### config.mk
export PLATFORM = asap7
export DESIGN_NAME = pulse_burst_ctrl
export DESIGN_NICKNAME = d
export VERILOG_FILES = /design/src/rtl/pulse_burst_ctrl_pkg.sv /design/src/rtl/pulse_burst_ctrl_timer.sv /design/src/rtl/pulse_burst_ctrl.sv
export SDC_FILE = /design/constraint.sdc
export NUM_CORES = 1
export LEC_CHECK = 0
export ABC_AREA = 1
export BUFFER_PORTS_ARGS = -buffer_cell BUFx2_ASAP7_75t_R
export CAP_MARGIN = 20
export CORE_ASPECT_RATIO = 0.75
export CORE_UTILIZATION = 55
export CORNER = TC
export DETAILED_ROUTE_END_ITERATION = 10
export GPL_ROUTABILITY_DRIVEN = 0
export PLACE_DENSITY = 0.8
export SLEW_MARGIN = 30
export SYNTH_ARGS = -nofsm -noshare
export SYNTH_HDL_FRONTEND = slang
export SYNTH_HIERARCHICAL = 1
export SYNTH_MINIMUM_KEEP_SIZE = 0
export SYNTH_SLANG_ARGS = --single-unit
### constraint.sdc
# times in ps, capacitances in fF
create_clock -name clock -period 400 [get_ports clock]
set_clock_uncertainty 10 [all_clocks]
set_input_delay 100 -clock clock [delete_from_list [all_inputs] [get_ports clock]]
set_output_delay 100 -clock clock [all_outputs]
set_load 0.5 [all_outputs]
### src/rtl/pulse_burst_ctrl_pkg.sv
// Shared definitions for the pulse burst controller: FSM encoding,
// default field widths and small helpers.
package pulse_burst_ctrl_pkg;

  localparam int CW_DEF = 4;
  localparam int NW_DEF = 3;

  typedef enum logic [1:0] {
    ST_IDLE = 2'd0,
    ST_HIGH = 2'd1,
    ST_LOW  = 2'd2,
    ST_END  = 2'd3
  } state_e;

  function automatic logic [1:0] onehot2(input logic idx);
    return idx ? 2'b10 : 2'b01;
  endfunction

endpackage

### src/rtl/pulse_burst_ctrl_timer.sv
// Loadable phase down-counter; zero flags the last cycle of the current phase.
module pulse_burst_ctrl_timer #(
  parameter int CW = 4
) (
  input  logic          clock,
  input  logic          reset_n,
  input  logic          load,
  input  logic [CW-1:0] value,
  output logic          zero
);

  localparam logic [CW-1:0] CNT_ONE = {{(CW-1){1'b0}}, 1'b1};

  logic [CW-1:0] cnt_q, cnt_d;

  always_comb begin
    cnt_d = cnt_q;
    if (load) begin
      cnt_d = value;
    end else if (cnt_q != '0) begin
      cnt_d = cnt_q - CNT_ONE;
    end
  end

  always_ff @(posedge clock or negedge reset_n) begin
    if (!reset_n) begin
      cnt_q <= '0;
    end else begin
      cnt_q <= cnt_d;
    end
  end

  assign zero = (cnt_q == '0);

endmodule

### src/rtl/pulse_burst_ctrl.sv
// Round-robin scheduler sharing one pulse-train output between two requesters.
//
//   state | meaning
//   IDLE  | no owner; arbitrate on req each cycle
//   HIGH  | signal high, timer counts the high phase
//   LOW   | signal low, timer counts the low phase, then next pulse or END
//   END   | one-cycle done pulse to the owner, busy still high
module pulse_burst_ctrl
  import pulse_burst_ctrl_pkg::*;
#(
  parameter int CW = CW_DEF,
  parameter int NW = NW_DEF
) (
  input  logic            clock,
  input  logic            reset_n,
  input  logic [1:0]      req,
  input  logic [2*CW-1:0] high_w,
  input  logic [2*CW-1:0] low_w,
  input  logic [2*NW-1:0] count,
  output logic [1:0]      ack,
  output logic [1:0]      done,
  output logic            signal,
  output logic            busy,
  output logic            owner
);

  localparam logic [CW-1:0] CW_ONE = {{(CW-1){1'b0}}, 1'b1};
  localparam logic [NW-1:0] NW_ONE = {{(NW-1){1'b0}}, 1'b1};

  state_e        state_q, state_d;
  logic [1:0]    ack_q, ack_d;
  logic          owner_q, owner_d;
  logic          ptr_q, ptr_d;
  logic [CW-1:0] hw_q, hw_d;
  logic [CW-1:0] lw_q, lw_d;
  logic [NW-1:0] pulses_q, pulses_d;

  logic          win;
  logic [CW-1:0] sel_hw, sel_lw;
  logic [NW-1:0] sel_cnt;
  logic          tmr_load;
  logic [CW-1:0] tmr_value;
  logic          tmr_zero;

  // A zero width behaves as one cycle, so the timer reload is width-1 floored at 0.
  function automatic logic [CW-1:0] phase_load(input logic [CW-1:0] w);
    return (w == '0) ? '0 : (w - CW_ONE);
  endfunction

  assign win     = (req == 2'b11) ? ~ptr_q : req[1];
  assign sel_hw  = win ? high_w[2*CW-1:CW] : high_w[CW-1:0];
  assign sel_lw  = win ? low_w[2*CW-1:CW]  : low_w[CW-1:0];
  assign sel_cnt = win ? count[2*NW-1:NW]  : count[NW-1:0];

  pulse_burst_ctrl_timer #(.CW(CW)) u_timer (
    .clock   (clock),
    .reset_n (reset_n),
    .load    (tmr_load),
    .value   (tmr_value),
    .zero    (tmr_zero)
  );

  // Pointer resets to 1 so that a simultaneous first request goes to requester 0.
  always_ff @(posedge clock or negedge reset_n) begin
    if (!reset_n) begin
      state_q  <= ST_IDLE;
      ack_q    <= 2'b00;
      owner_q  <= 1'b0;
      ptr_q    <= 1'b1;
      hw_q     <= '0;
      lw_q     <= '0;
      pulses_q <= '0;
    end else begin
      state_q  <= state_d;
      ack_q    <= ack_d;
      owner_q  <= owner_d;
      ptr_q    <= ptr_d;
      hw_q     <= hw_d;
      lw_q     <= lw_d;
      pulses_q <= pulses_d;
    end
  end

  always_comb begin
    state_d   = state_q;
    ack_d     = 2'b00;
    owner_d   = owner_q;
    ptr_d     = ptr_q;
    hw_d      = hw_q;
    lw_d      = lw_q;
    pulses_d  = pulses_q;
    tmr_load  = 1'b0;
    tmr_value = '0;
    case (state_q)
      ST_IDLE: begin
        if (req != 2'b00) begin
          ack_d    = onehot2(win);
          owner_d  = win;
          ptr_d    = win;
          hw_d     = sel_hw;
          lw_d     = sel_lw;
          pulses_d = sel_cnt;
          if (sel_cnt != '0) begin
            state_d   = ST_HIGH;
            tmr_load  = 1'b1;
            tmr_value = phase_load(sel_hw);
          end else begin
            state_d = ST_END;
          end
        end
      end
      ST_HIGH: begin
        if (tmr_zero) begin
          state_d   = ST_LOW;
          tmr_load  = 1'b1;
          tmr_value = phase_load(lw_q);
        end
      end
      ST_LOW: begin
        if (tmr_zero) begin
          if (pulses_q == NW_ONE) begin
            state_d = ST_END;
          end else begin
            pulses_d  = pulses_q - NW_ONE;
            state_d   = ST_HIGH;
            tmr_load  = 1'b1;
            tmr_value = phase_load(hw_q);
          end
        end
      end
      ST_END: begin
        // A zero-count grant lands here with ack still showing; hold one more
        // cycle so done follows ack instead of coinciding with it.
        if (ack_q == 2'b00) begin
          state_d = ST_IDLE;
        end
      end
      default: state_d = ST_IDLE;
    endcase
  end

  always_comb begin
    signal = (state_q == ST_HIGH);
    busy   = (state_q != ST_IDLE);
    ack    = ack_q;
    owner  = owner_q;
    done   = 2'b00;
    if ((state_q == ST_END) && (ack_q == 2'b00)) begin
      done = onehot2(owner_q);
    end
  end

endmodule

==> results.ini, run 1 <==
[run_status]
outcome = completed

[sta]
final.period_utilization = 0.8744
grt_setup_unrepaired = false
slew-limit-headroom = 0.7065
finalWorstPathRequiredPeriod_ps = 349.8
hold_viol = 0
worst-slew-pin-transition_ps = 93.92
fin_tns_setup_ps = 0
postLayoutSetupSlackWorst_ps = 50.24
timing.final.max_slew_violations = 0
setup-violations-final = 0
clock.fmax_mhz = 2859

[final_layout]
mostFrequentLayoutCells = BUFx2_ASAP7_75t_R, INVx1_ASAP7_75t_R, NAND2x1_ASAP7_75t_R
drive_gt1_frac = 0.3028
leading_cell_type_in_the_layout_fill_and_taps_excluded = BUFx2_ASAP7_75t_R
final_net_count = 278
antenna_cells = 0
area_growth_pct = 18.26

[power_and_ir_drop]
sw_ratio = 0.4719
worst_ir_drop_on_vdd_mv = 4.198
cellPowerDensity_nw_per_um2 = 15830
leakagePower_nw = 18.58
net_switching_power_mw = 0.2130
clkPwrFrac = 0.064
p_total_mw = 0.4514
power_frac_comb = 0.649
design_internal_power_mw = 0.2384
power_frac_seq = 0.287

[setup_path]
critical_path.max_fanout = 6
critPathKind = reg2reg
endpoint_kind = register
cp.required_ps = 422
cp.arrival_ps = 372
setup.worst_path.start_class = register

[clock_network]
clock-root-buffer = BUFx2_ASAP7_75t_R
cts.htree.levels = 1
ctsLongestPathBuffers = 2
clkLatencyLatePin_ps = 48
tritoncts.num_buffers = 3
clkTransAtPathRegs_ps = 37
hold_buffers = 0
postCtsSetupBuffers = 0
post_cts.resized_instances = 0
cts_tree = built
clkSinkCount = 21

[detailed_routing]
detail_route.iter0.violations = 14
final_antenna_net_count = 0
dr.pass1.iters = 3
wl_per_cell_um = 1.464
vias = 1714
mean_number_of_vias_per_cell = 5.890
totalWireLength_um = 426
drc = 0

[worst_hold_path]
worst_hold_path_type = in2async

[place]
place_ws_ps = 15.85
dp_hpwl_um = 363.3
port-buffer-count = 32

[global_routing]
overflow = 0
first_global_vias = 1640
grt_max_degree = 22
grt_first_pass_wirelength_um = 733
grt_util_all_layers = 0.07669

[floorplanning]
fp.dieArea_um2 = 74.61
placeableCoreArea_um2 = 41.12
fp.dieW_um = 9.646
initial_util = 0.5865
die_h_um = 7.735
row_count = 20
io-pin-count = 33

[synthesis]
syn-instance-count = 197
yosys.cell_types.count = 31
synth-compound-area-share = 0.2443
syn-mean-instance-area_um2 = 0.1224
synth_xor_area_frac = 0.02660
ys_warn_count = 33
post_synth_and_or_nand_nor_area_fraction = 0.3108
largest_family_of_logic_cells_by_synthesized_area = simple AND/OR/NAND/NOR gates
most_common_flop_cell_mapped_by_yosys = DFFASRHQNx1_ASAP7_75t_R
async_reset_ff_frac = 1.000
synth_fa_ha_area_frac = 0
yosysSeqAreaShare = 0.3301
post_synth_instance_area_um2 = 24.12
yosys_register_bits = 21

[job]
timing.max_cap.violations = 0

==> final timing paths <==
check / startpoint / endpoint / slack [ps] / cells past startpoint
max reg2reg: u_timer/cnt_q[0] / u_timer/cnt_q[1] / 50 / 9
min in group clock: pulses_q[2] / pulses_q[2] / 64 / 3
min: reset_n / ack[1] / 46 / 1
max in group asynchronous: reset_n / ptr_q / 285 / 1
max: u_timer/cnt_q[0] / u_timer/cnt_q[1] / 50 / 9
min reg2reg: pulses_q[2] / pulses_q[2] / 64 / 3
==> logic make-up after synthesis <==
family | count (synthesis)
simple gates | 78
compound gates | 55
buf+inv | 37
flops | 21
xor+xnor | 4
other cells | 2
==> sequential cells by signal (all words and copies together) (netlist names) <==
name and cells:
ack 2, owner 1, hw_q 4, state_q 2, pulses_q 3, lw_q 4, ptr_q 1, u_timer/cnt_q 4
==> power groups by stage <==
| stage | Sequential (mW) | Combinational, mW | Clock (mW) |
|---|---|---|---|
| after global placement | 0.132 | 0.292 | 0 |
| final | 0.130 | 0.293 | 0.0288 |
| after detailed placement | 0.132 | 0.293 | 0 |
| after floorplan | 0.130 | 0.264 | 0 |
| after global routing | 0.132 | 0.308 | 0.0315 |
| after CTS | 0.130 | 0.294 | 0.0295 |
==> cell type report <==
class,instances,area [um2]
fillers,243,12.60
inverters,32,1.473
flip-flops and latches,21,7.961
repair buffers,36,2.683
tie cells,21,0.9185
clock buffers,4,0.2916
multi-input cells,137,14.03
well taps,40,1.166
==> cells in the mapped netlist (3+ instances only) <==
cell type	number	area (um2)
INVx2_ASAP7_75t_R	5	0.2916
OR3x1_ASAP7_75t_R	4	0.3499
OAI21x1_ASAP7_75t_R	18	2.100
AND2x2_ASAP7_75t_R	12	1.050
AO21x1_ASAP7_75t_R	18	1.575
OR2x2_ASAP7_75t_R	3	0.2624
OA21x2_ASAP7_75t_R	5	0.5103
DFFASRHQNx1_ASAP7_75t_R	21	7.961
NOR2x1_ASAP7_75t_R	19	1.662
NAND2x2_ASAP7_75t_R	4	0.5832
INVx1_ASAP7_75t_R	27	1.181
AND3x1_ASAP7_75t_R	6	0.5249
AOI21x1_ASAP7_75t_R	8	0.9331
NAND2x1_ASAP7_75t_R	24	2.100
==> through the flow <==
stage          cell area, um2  std cells    util  hold slack (ps)
3_5_place_dp            28.23        287  0.6865            65.81
2_1_floorplan           24.95        216       -            61.26
3_3_place_gp            28.23        287  0.6865            64.27
4_1_cts                 28.52        291  0.6936            47.56
6_report                28.52        291  0.6936            46.47
5_1_grt                 28.52        291  0.6936            47.03
==> worst max-delay path, stage by stage (launching register included) <==
cell	delay, ps
DFFASRHQNx1_ASAP7_75t_R	86
NAND2x2_ASAP7_75t_R	32
NOR3x2_ASAP7_75t_R	23
INVx1_ASAP7_75t_R	19
OR3x1_ASAP7_75t_R	33
INVx1_ASAP7_75t_R	12
OR3x1_ASAP7_75t_R	50
INVx1_ASAP7_75t_R	34
OAI21x1_ASAP7_75t_R	18
OAI21x1_ASAP7_75t_R	15
==> metal layers <==
layer	routed length [um]	vias to the layer above	track usage
M5	12	0	0.02120
M7	0	-	0
M6	0	0	0
M4	58	11	0.03565
M1	-	715	-
M2	173	873	0.1976
M3	182	115	0.1266
Note: power is estimated with default switching activity, not from simulation.
==> run 2, diff against run 1 <==
--- a/config.mk
+++ b/config.mk
@@ -9,6 +9,7 @@
 export BUFFER_PORTS_ARGS = -buffer_cell BUFx2_ASAP7_75t_R
 export CAP_MARGIN = 20
 export CORE_ASPECT_RATIO = 0.75
+export CORE_MARGIN = 1
 export CORE_UTILIZATION = 55
 export CORNER = TC
 export DETAILED_ROUTE_END_ITERATION = 10
==> constraint.sdc (replaced) <==
# times in ps, capacitances in fF
create_clock -name clock -period 395 [get_ports clock]
set_clock_uncertainty 10 [all_clocks]
set_input_delay 98.75 -clock clock [delete_from_list [all_inputs] [get_ports clock]]
set_output_delay 98.75 -clock clock [all_outputs]
set_load 0.5 [all_outputs]
==> run 2 against run 1 <==
Flip-flop and latch count unchanged. Die area unchanged. Combinational power up 2%. Clock power up 2%. Cell count up 0.34%. Worst hold slack worse by 0.34 ps.
==> results.ini, run 2 (same netlist as run 1, synthesis figures left out) <==
[run_status]
outcome = completed

[sta]
grt_setup_unrepaired = false
timing.final.max_slew_violations = 0
final.period_utilization = 0.9009
hold_viol = 0
fin_tns_setup_ps = 0
worst-slew-pin-transition_ps = 99.14
slew-limit-headroom = 0.6902
postLayoutSetupSlackWorst_ps = 39.13
finalWorstPathRequiredPeriod_ps = 355.9
setup-violations-final = 0
clock.fmax_mhz = 2810

[clock_network]
clkSinkCount = 21
postCtsSetupBuffers = 0
tritoncts.num_buffers = 3
clkLatencyLatePin_ps = 47
cts_tree = built
clkTransAtPathRegs_ps = 37
hold_buffers = 0
ctsLongestPathBuffers = 2
clock-root-buffer = BUFx2_ASAP7_75t_R
cts.htree.levels = 1
post_cts.resized_instances = 0

[floorplanning]
row_count = 20
fp.dieW_um = 9.646
initial_util = 0.5865
io-pin-count = 33
placeableCoreArea_um2 = 41.12
fp.dieArea_um2 = 74.61
die_h_um = 7.735

[final_layout]
final_net_count = 279
biggestRegsByFlops = hw_q (4), lw_q (4), u_timer/cnt_q (4)
mostFrequentLayoutCells = BUFx2_ASAP7_75t_R, INVx1_ASAP7_75t_R, NAND2x1_ASAP7_75t_R
leading_cell_type_in_the_layout_fill_and_taps_excluded = BUFx2_ASAP7_75t_R
fillCellCount = 245
antenna_cells = 0
drive_gt1_frac = 0.3056
area_growth_pct = 18.62
post_layout_nonfiller_instances = 292
multi_input_area_um2 = 14.03
seq_area_um2 = 7.961

[power_and_ir_drop]
p_total_mw = 0.4611
leakagePower_nw = 18.71
cellPowerDensity_nw_per_um2 = 16120
worst_ir_drop_on_vdd_mv = 4.047

[job]
timing.max_cap.violations = 0

[detailed_routing]
wl_per_cell_um = 1.531
mean_number_of_vias_per_cell = 6.103
detail_route.iter0.violations = 16
final_antenna_net_count = 0
totalWireLength_um = 447
dr.pass1.iters = 2
vias = 1782
drc = 0

[place]
numPlacedInstances = 288
dp_hpwl_um = 379
port-buffer-count = 32
place_ws_ps = 18.09

[setup_path]
endpoint_kind = register
cp.required_ps = 417
cp.arrival_ps = 378
setup.worst_path.start_class = register
critical_path.max_fanout = 6
critPathKind = reg2reg
rr_worst_depth = 9
setup.reg_to_reg.worst_slack_ps = 39

[global_routing]
first_global_vias = 1578
overflow = 0
grt_max_degree = 22
grt_util_all_layers = 0.07895
grt_first_pass_wirelength_um = 743

[worst_hold_path]
worst_hold_path_type = in2async

-- run 2: cell count changes in the layout (fill, tap and decap cells not counted), sizes merged --
cell / change
BUF: +1
-- run 2: worst paths after layout --
path                                  start                to
min                                 reset_n            ack[1]
max reg2reg                u_timer/cnt_q[0]  u_timer/cnt_q[1]
max in group asynchronous           reset_n             ptr_q
min in group clock              pulses_q[2]       pulses_q[2]
min reg2reg                     pulses_q[2]       pulses_q[2]
max                        u_timer/cnt_q[0]  u_timer/cnt_q[1]
-- run 2: layer usage --
metal / global-route usage / routed length, um
M7: 0 / 0
M2: 0.1977 / 180
M4: 0.03169 / 59
M3: 0.1410 / 197
M5: 0.01885 / 10
M6: 0 / 0
-- run 2: critical path, stage by stage (launching register included) --
cell,delay (ps)
DFFASRHQNx1_ASAP7_75t_R,86
NAND2x2_ASAP7_75t_R,33
NOR3x2_ASAP7_75t_R,24
INVx1_ASAP7_75t_R,20
OR3x1_ASAP7_75t_R,34
INVx1_ASAP7_75t_R,13
OR3x1_ASAP7_75t_R,51
INVx1_ASAP7_75t_R,34
OAI21x1_ASAP7_75t_R,19
OAI21x1_ASAP7_75t_R,15
-- run 2: per-stage QoR --
step	hold slack, ps	util	cell area [um2]
after floorplan	61.26	-	24.95
after global placement	64.21	0.6887	28.31
final	46.13	0.6957	28.61
after CTS	48.25	0.6957	28.61
after detailed placement	65.82	0.6887	28.31
after global routing	48.86	0.6957	28.61
-- run 2: area by class of cell --
type	count	share of cell area
tap	40	0.04077
timing repair buffer	37	0.09684
multi-input combinational	137	0.4903
sequential	21	0.2783
tie	21	0.03211
inverter	32	0.05148
clock buffer	4	0.01019
-- run 2: where the power goes --
part / internal (mW) / switching [mW] / total (mW) / leakage [nW]
clock: 0.0104 / 0.0189 / 0.0293 / 0.273
combinational: 0.131 / 0.169 / 0.300 / 15.0
sequential: 0.102 / 0.0298 / 0.132 / 3.49
==> run 3, diff against run 2 <==
--- a/config.mk
+++ b/config.mk
@@ -8,10 +8,11 @@
 export ABC_AREA = 1
 export BUFFER_PORTS_ARGS = -buffer_cell BUFx2_ASAP7_75t_R
 export CAP_MARGIN = 20
-export CORE_ASPECT_RATIO = 0.75
+export CORE_ASPECT_RATIO = 1.1
 export CORE_MARGIN = 1
 export CORE_UTILIZATION = 55
 export CORNER = TC
+export CTS_CLUSTER_DIAMETER = 15
 export DETAILED_ROUTE_END_ITERATION = 10
 export GPL_ROUTABILITY_DRIVEN = 0
 export PLACE_DENSITY = 0.8
==> constraint.sdc (replaced) <==
# times in ps, capacitances in fF
create_clock -name clock -period 395 [get_ports clock]
set_clock_uncertainty 10 [all_clocks]
set_input_delay 98.75 -clock clock [delete_from_list [all_inputs] [get_ports clock]]
set_output_delay 98.75 -clock clock [all_outputs]
set_load 5 [all_outputs]
==> run 3 against run 2 <==
Flip-flop and latch count did not move. Die area fell by 0.35%. Sequential power barely moved. Global-route usage fell by 0.12 points. Cell area rose by 0.71%. Fmax rose by 1.7%. First-iteration DRC count rose by 13%. Cell count rose by 3.1%. Via count fell by 2.4%.
==> results.ini, run 3 (same netlist as run 1, synthesis figures left out) <==
[setup_path]
cp.required_ps = 418
rr_worst_depth = 9
setup.worst_path.start_class = register
endpoint_kind = register
path_cells = NAND2x2 -> NOR3x2 -> INVx1 -> OR3x1 -> INVx1 -> OR3x1 -> INVx1 -> OAI21x1 -> OAI21x1
cp.arrival_ps = 373
cpPeakStageDelay_ps = 86
critical_path.top_delay_family = simple AND/OR/NAND/NOR gates
critical_path.max_fanout = 6
setup.reg_to_reg.worst_slack_ps = 45
timing.critical_path.buf_inv = 3
cpMostUsedCell = INVx1_ASAP7_75t_R
timing.rr.start = u_timer/cnt_q[0]
critPathKind = reg2reg
cp_slowest_cell = DFFASRHQNx1_ASAP7_75t_R
rr_endpoint = u_timer/cnt_q[1]

[sta]
hold_viol = 0
grt_setup_unrepaired = false
final.period_utilization = 0.8857
clock.fmax_mhz = 2858
worst-slew-pin-transition_ps = 96.09
fin_tns_setup_ps = 0
slew-limit-headroom = 0.6997
timing.final.max_slew_violations = 0
setup-violations-final = 0
finalWorstPathRequiredPeriod_ps = 349.8

[global_routing]
first_global_vias = 1710
overflow = 0
grt_util_all_layers = 0.07775
grt_first_pass_wirelength_um = 743
grt_max_degree = 22

[clock_network]
clock-root-buffer = BUFx2_ASAP7_75t_R
ctsLongestPathBuffers = 2
clkTransAtPathRegs_ps = 35
cts_tree = built
tritoncts.num_buffers = 3
clkLatencyLatePin_ps = 47
postCtsSetupBuffers = 0
post_cts.resized_instances = 0
clkSinkCount = 21
cts.htree.levels = 1
hold_buffers = 0

[final_layout]
post_layout_utilization_of_the_core = 0.6814
antenna_cells = 0
area_growth_pct = 19.47
biggestRegsByFlops = hw_q (4), lw_q (4), u_timer/cnt_q (4)
leading_cell_type_in_the_layout_fill_and_taps_excluded = BUFx2_ASAP7_75t_R
mostFrequentLayoutCells = BUFx2_ASAP7_75t_R, INVx1_ASAP7_75t_R, NAND2x1_ASAP7_75t_R
drive_gt1_frac = 0.3028
final_net_count = 278

[detailed_routing]
final_antenna_net_count = 0
mean_number_of_vias_per_cell = 5.781
vias = 1740
detail_route.iter0.violations = 18
wl_per_cell_um = 1.382
drc = 0
totalWireLength_um = 416
dr.pass1.iters = 2

[floorplanning]
initial_util = 0.5703
fp.dieW_um = 8.313
placeableCoreArea_um2 = 42.28
die_h_um = 8.944
row_count = 25
io-pin-count = 33
fp.dieArea_um2 = 74.35

[power_and_ir_drop]
cellPowerDensity_nw_per_um2 = 16410
worst_ir_drop_on_vdd_mv = 2.797
leakagePower_nw = 18.58
p_total_mw = 0.4729

[place]
port-buffer-count = 32
dp_hpwl_um = 352.8

[run_status]
outcome = completed

[job]
timing.max_cap.violations = 0

[worst_hold_path]
worst_hold_path_type = in2async

run 3: how the worst max path moves through the flow:
stage,start,to,slack (ps),cells after the start
final,u_timer/cnt_q[0],u_timer/cnt_q[1],45,9
after global routing,u_timer/cnt_q[0],u_timer/cnt_q[1],31,9
after CTS,u_timer/cnt_q[0],u_timer/cnt_q[1],44,9
after detailed placement,req[0],u_timer/cnt_q[1],20,10
after global placement,req[0],u_timer/cnt_q[1],26,10
after floorplan,req[0],u_timer/cnt_q[1],35,11
run 3: power breakdown:
part,internal (mW),switching [mW],leakage [nW],total (mW)
Clock,0.0104,0.0193,0.273,0.0297
Sequential,0.102,0.0300,3.49,0.132
Combinational,0.130,0.182,14.8,0.311
Total,0.242,0.231,18.6,0.473
run 3: routing by layer:
metal / routed length (um) / part of all wire / vias to the layer above / track usage
M7: 0 / 0 / - / 0
M6: 0 / 0 / 0 / 0
M5: 20 / 0.048 / 0 / 0.03274
M4: 30 / 0.072 / 15 / 0.02660
M3: 202 / 0.49 / 68 / 0.1525
M2: 163 / 0.39 / 942 / 0.1690
M1: - / - / 715 / -
run 3: stage by stage:
stage	instances	hold slack [ps]	setup slack, ps	area [um2]
3_3_place_gp	297	65.30	26.08	28.52
6_report	301	47.23	45.16	28.81
3_5_place_dp	297	65.46	19.68	28.52
5_1_grt	301	48.46	30.85	28.81
2_1_floorplan	216	61.26	35.05	24.95
4_1_cts	301	48.01	43.76	28.81
run 3: cell type report:
class	instances	area, um2
tie cells	21	0.9185
fillers	254	13.47
inverters	32	1.473
flip-flops and latches	21	7.961
well taps	50	1.458
repair buffers	36	2.683
clock buffers	4	0.2916
multi-input cells	137	14.03
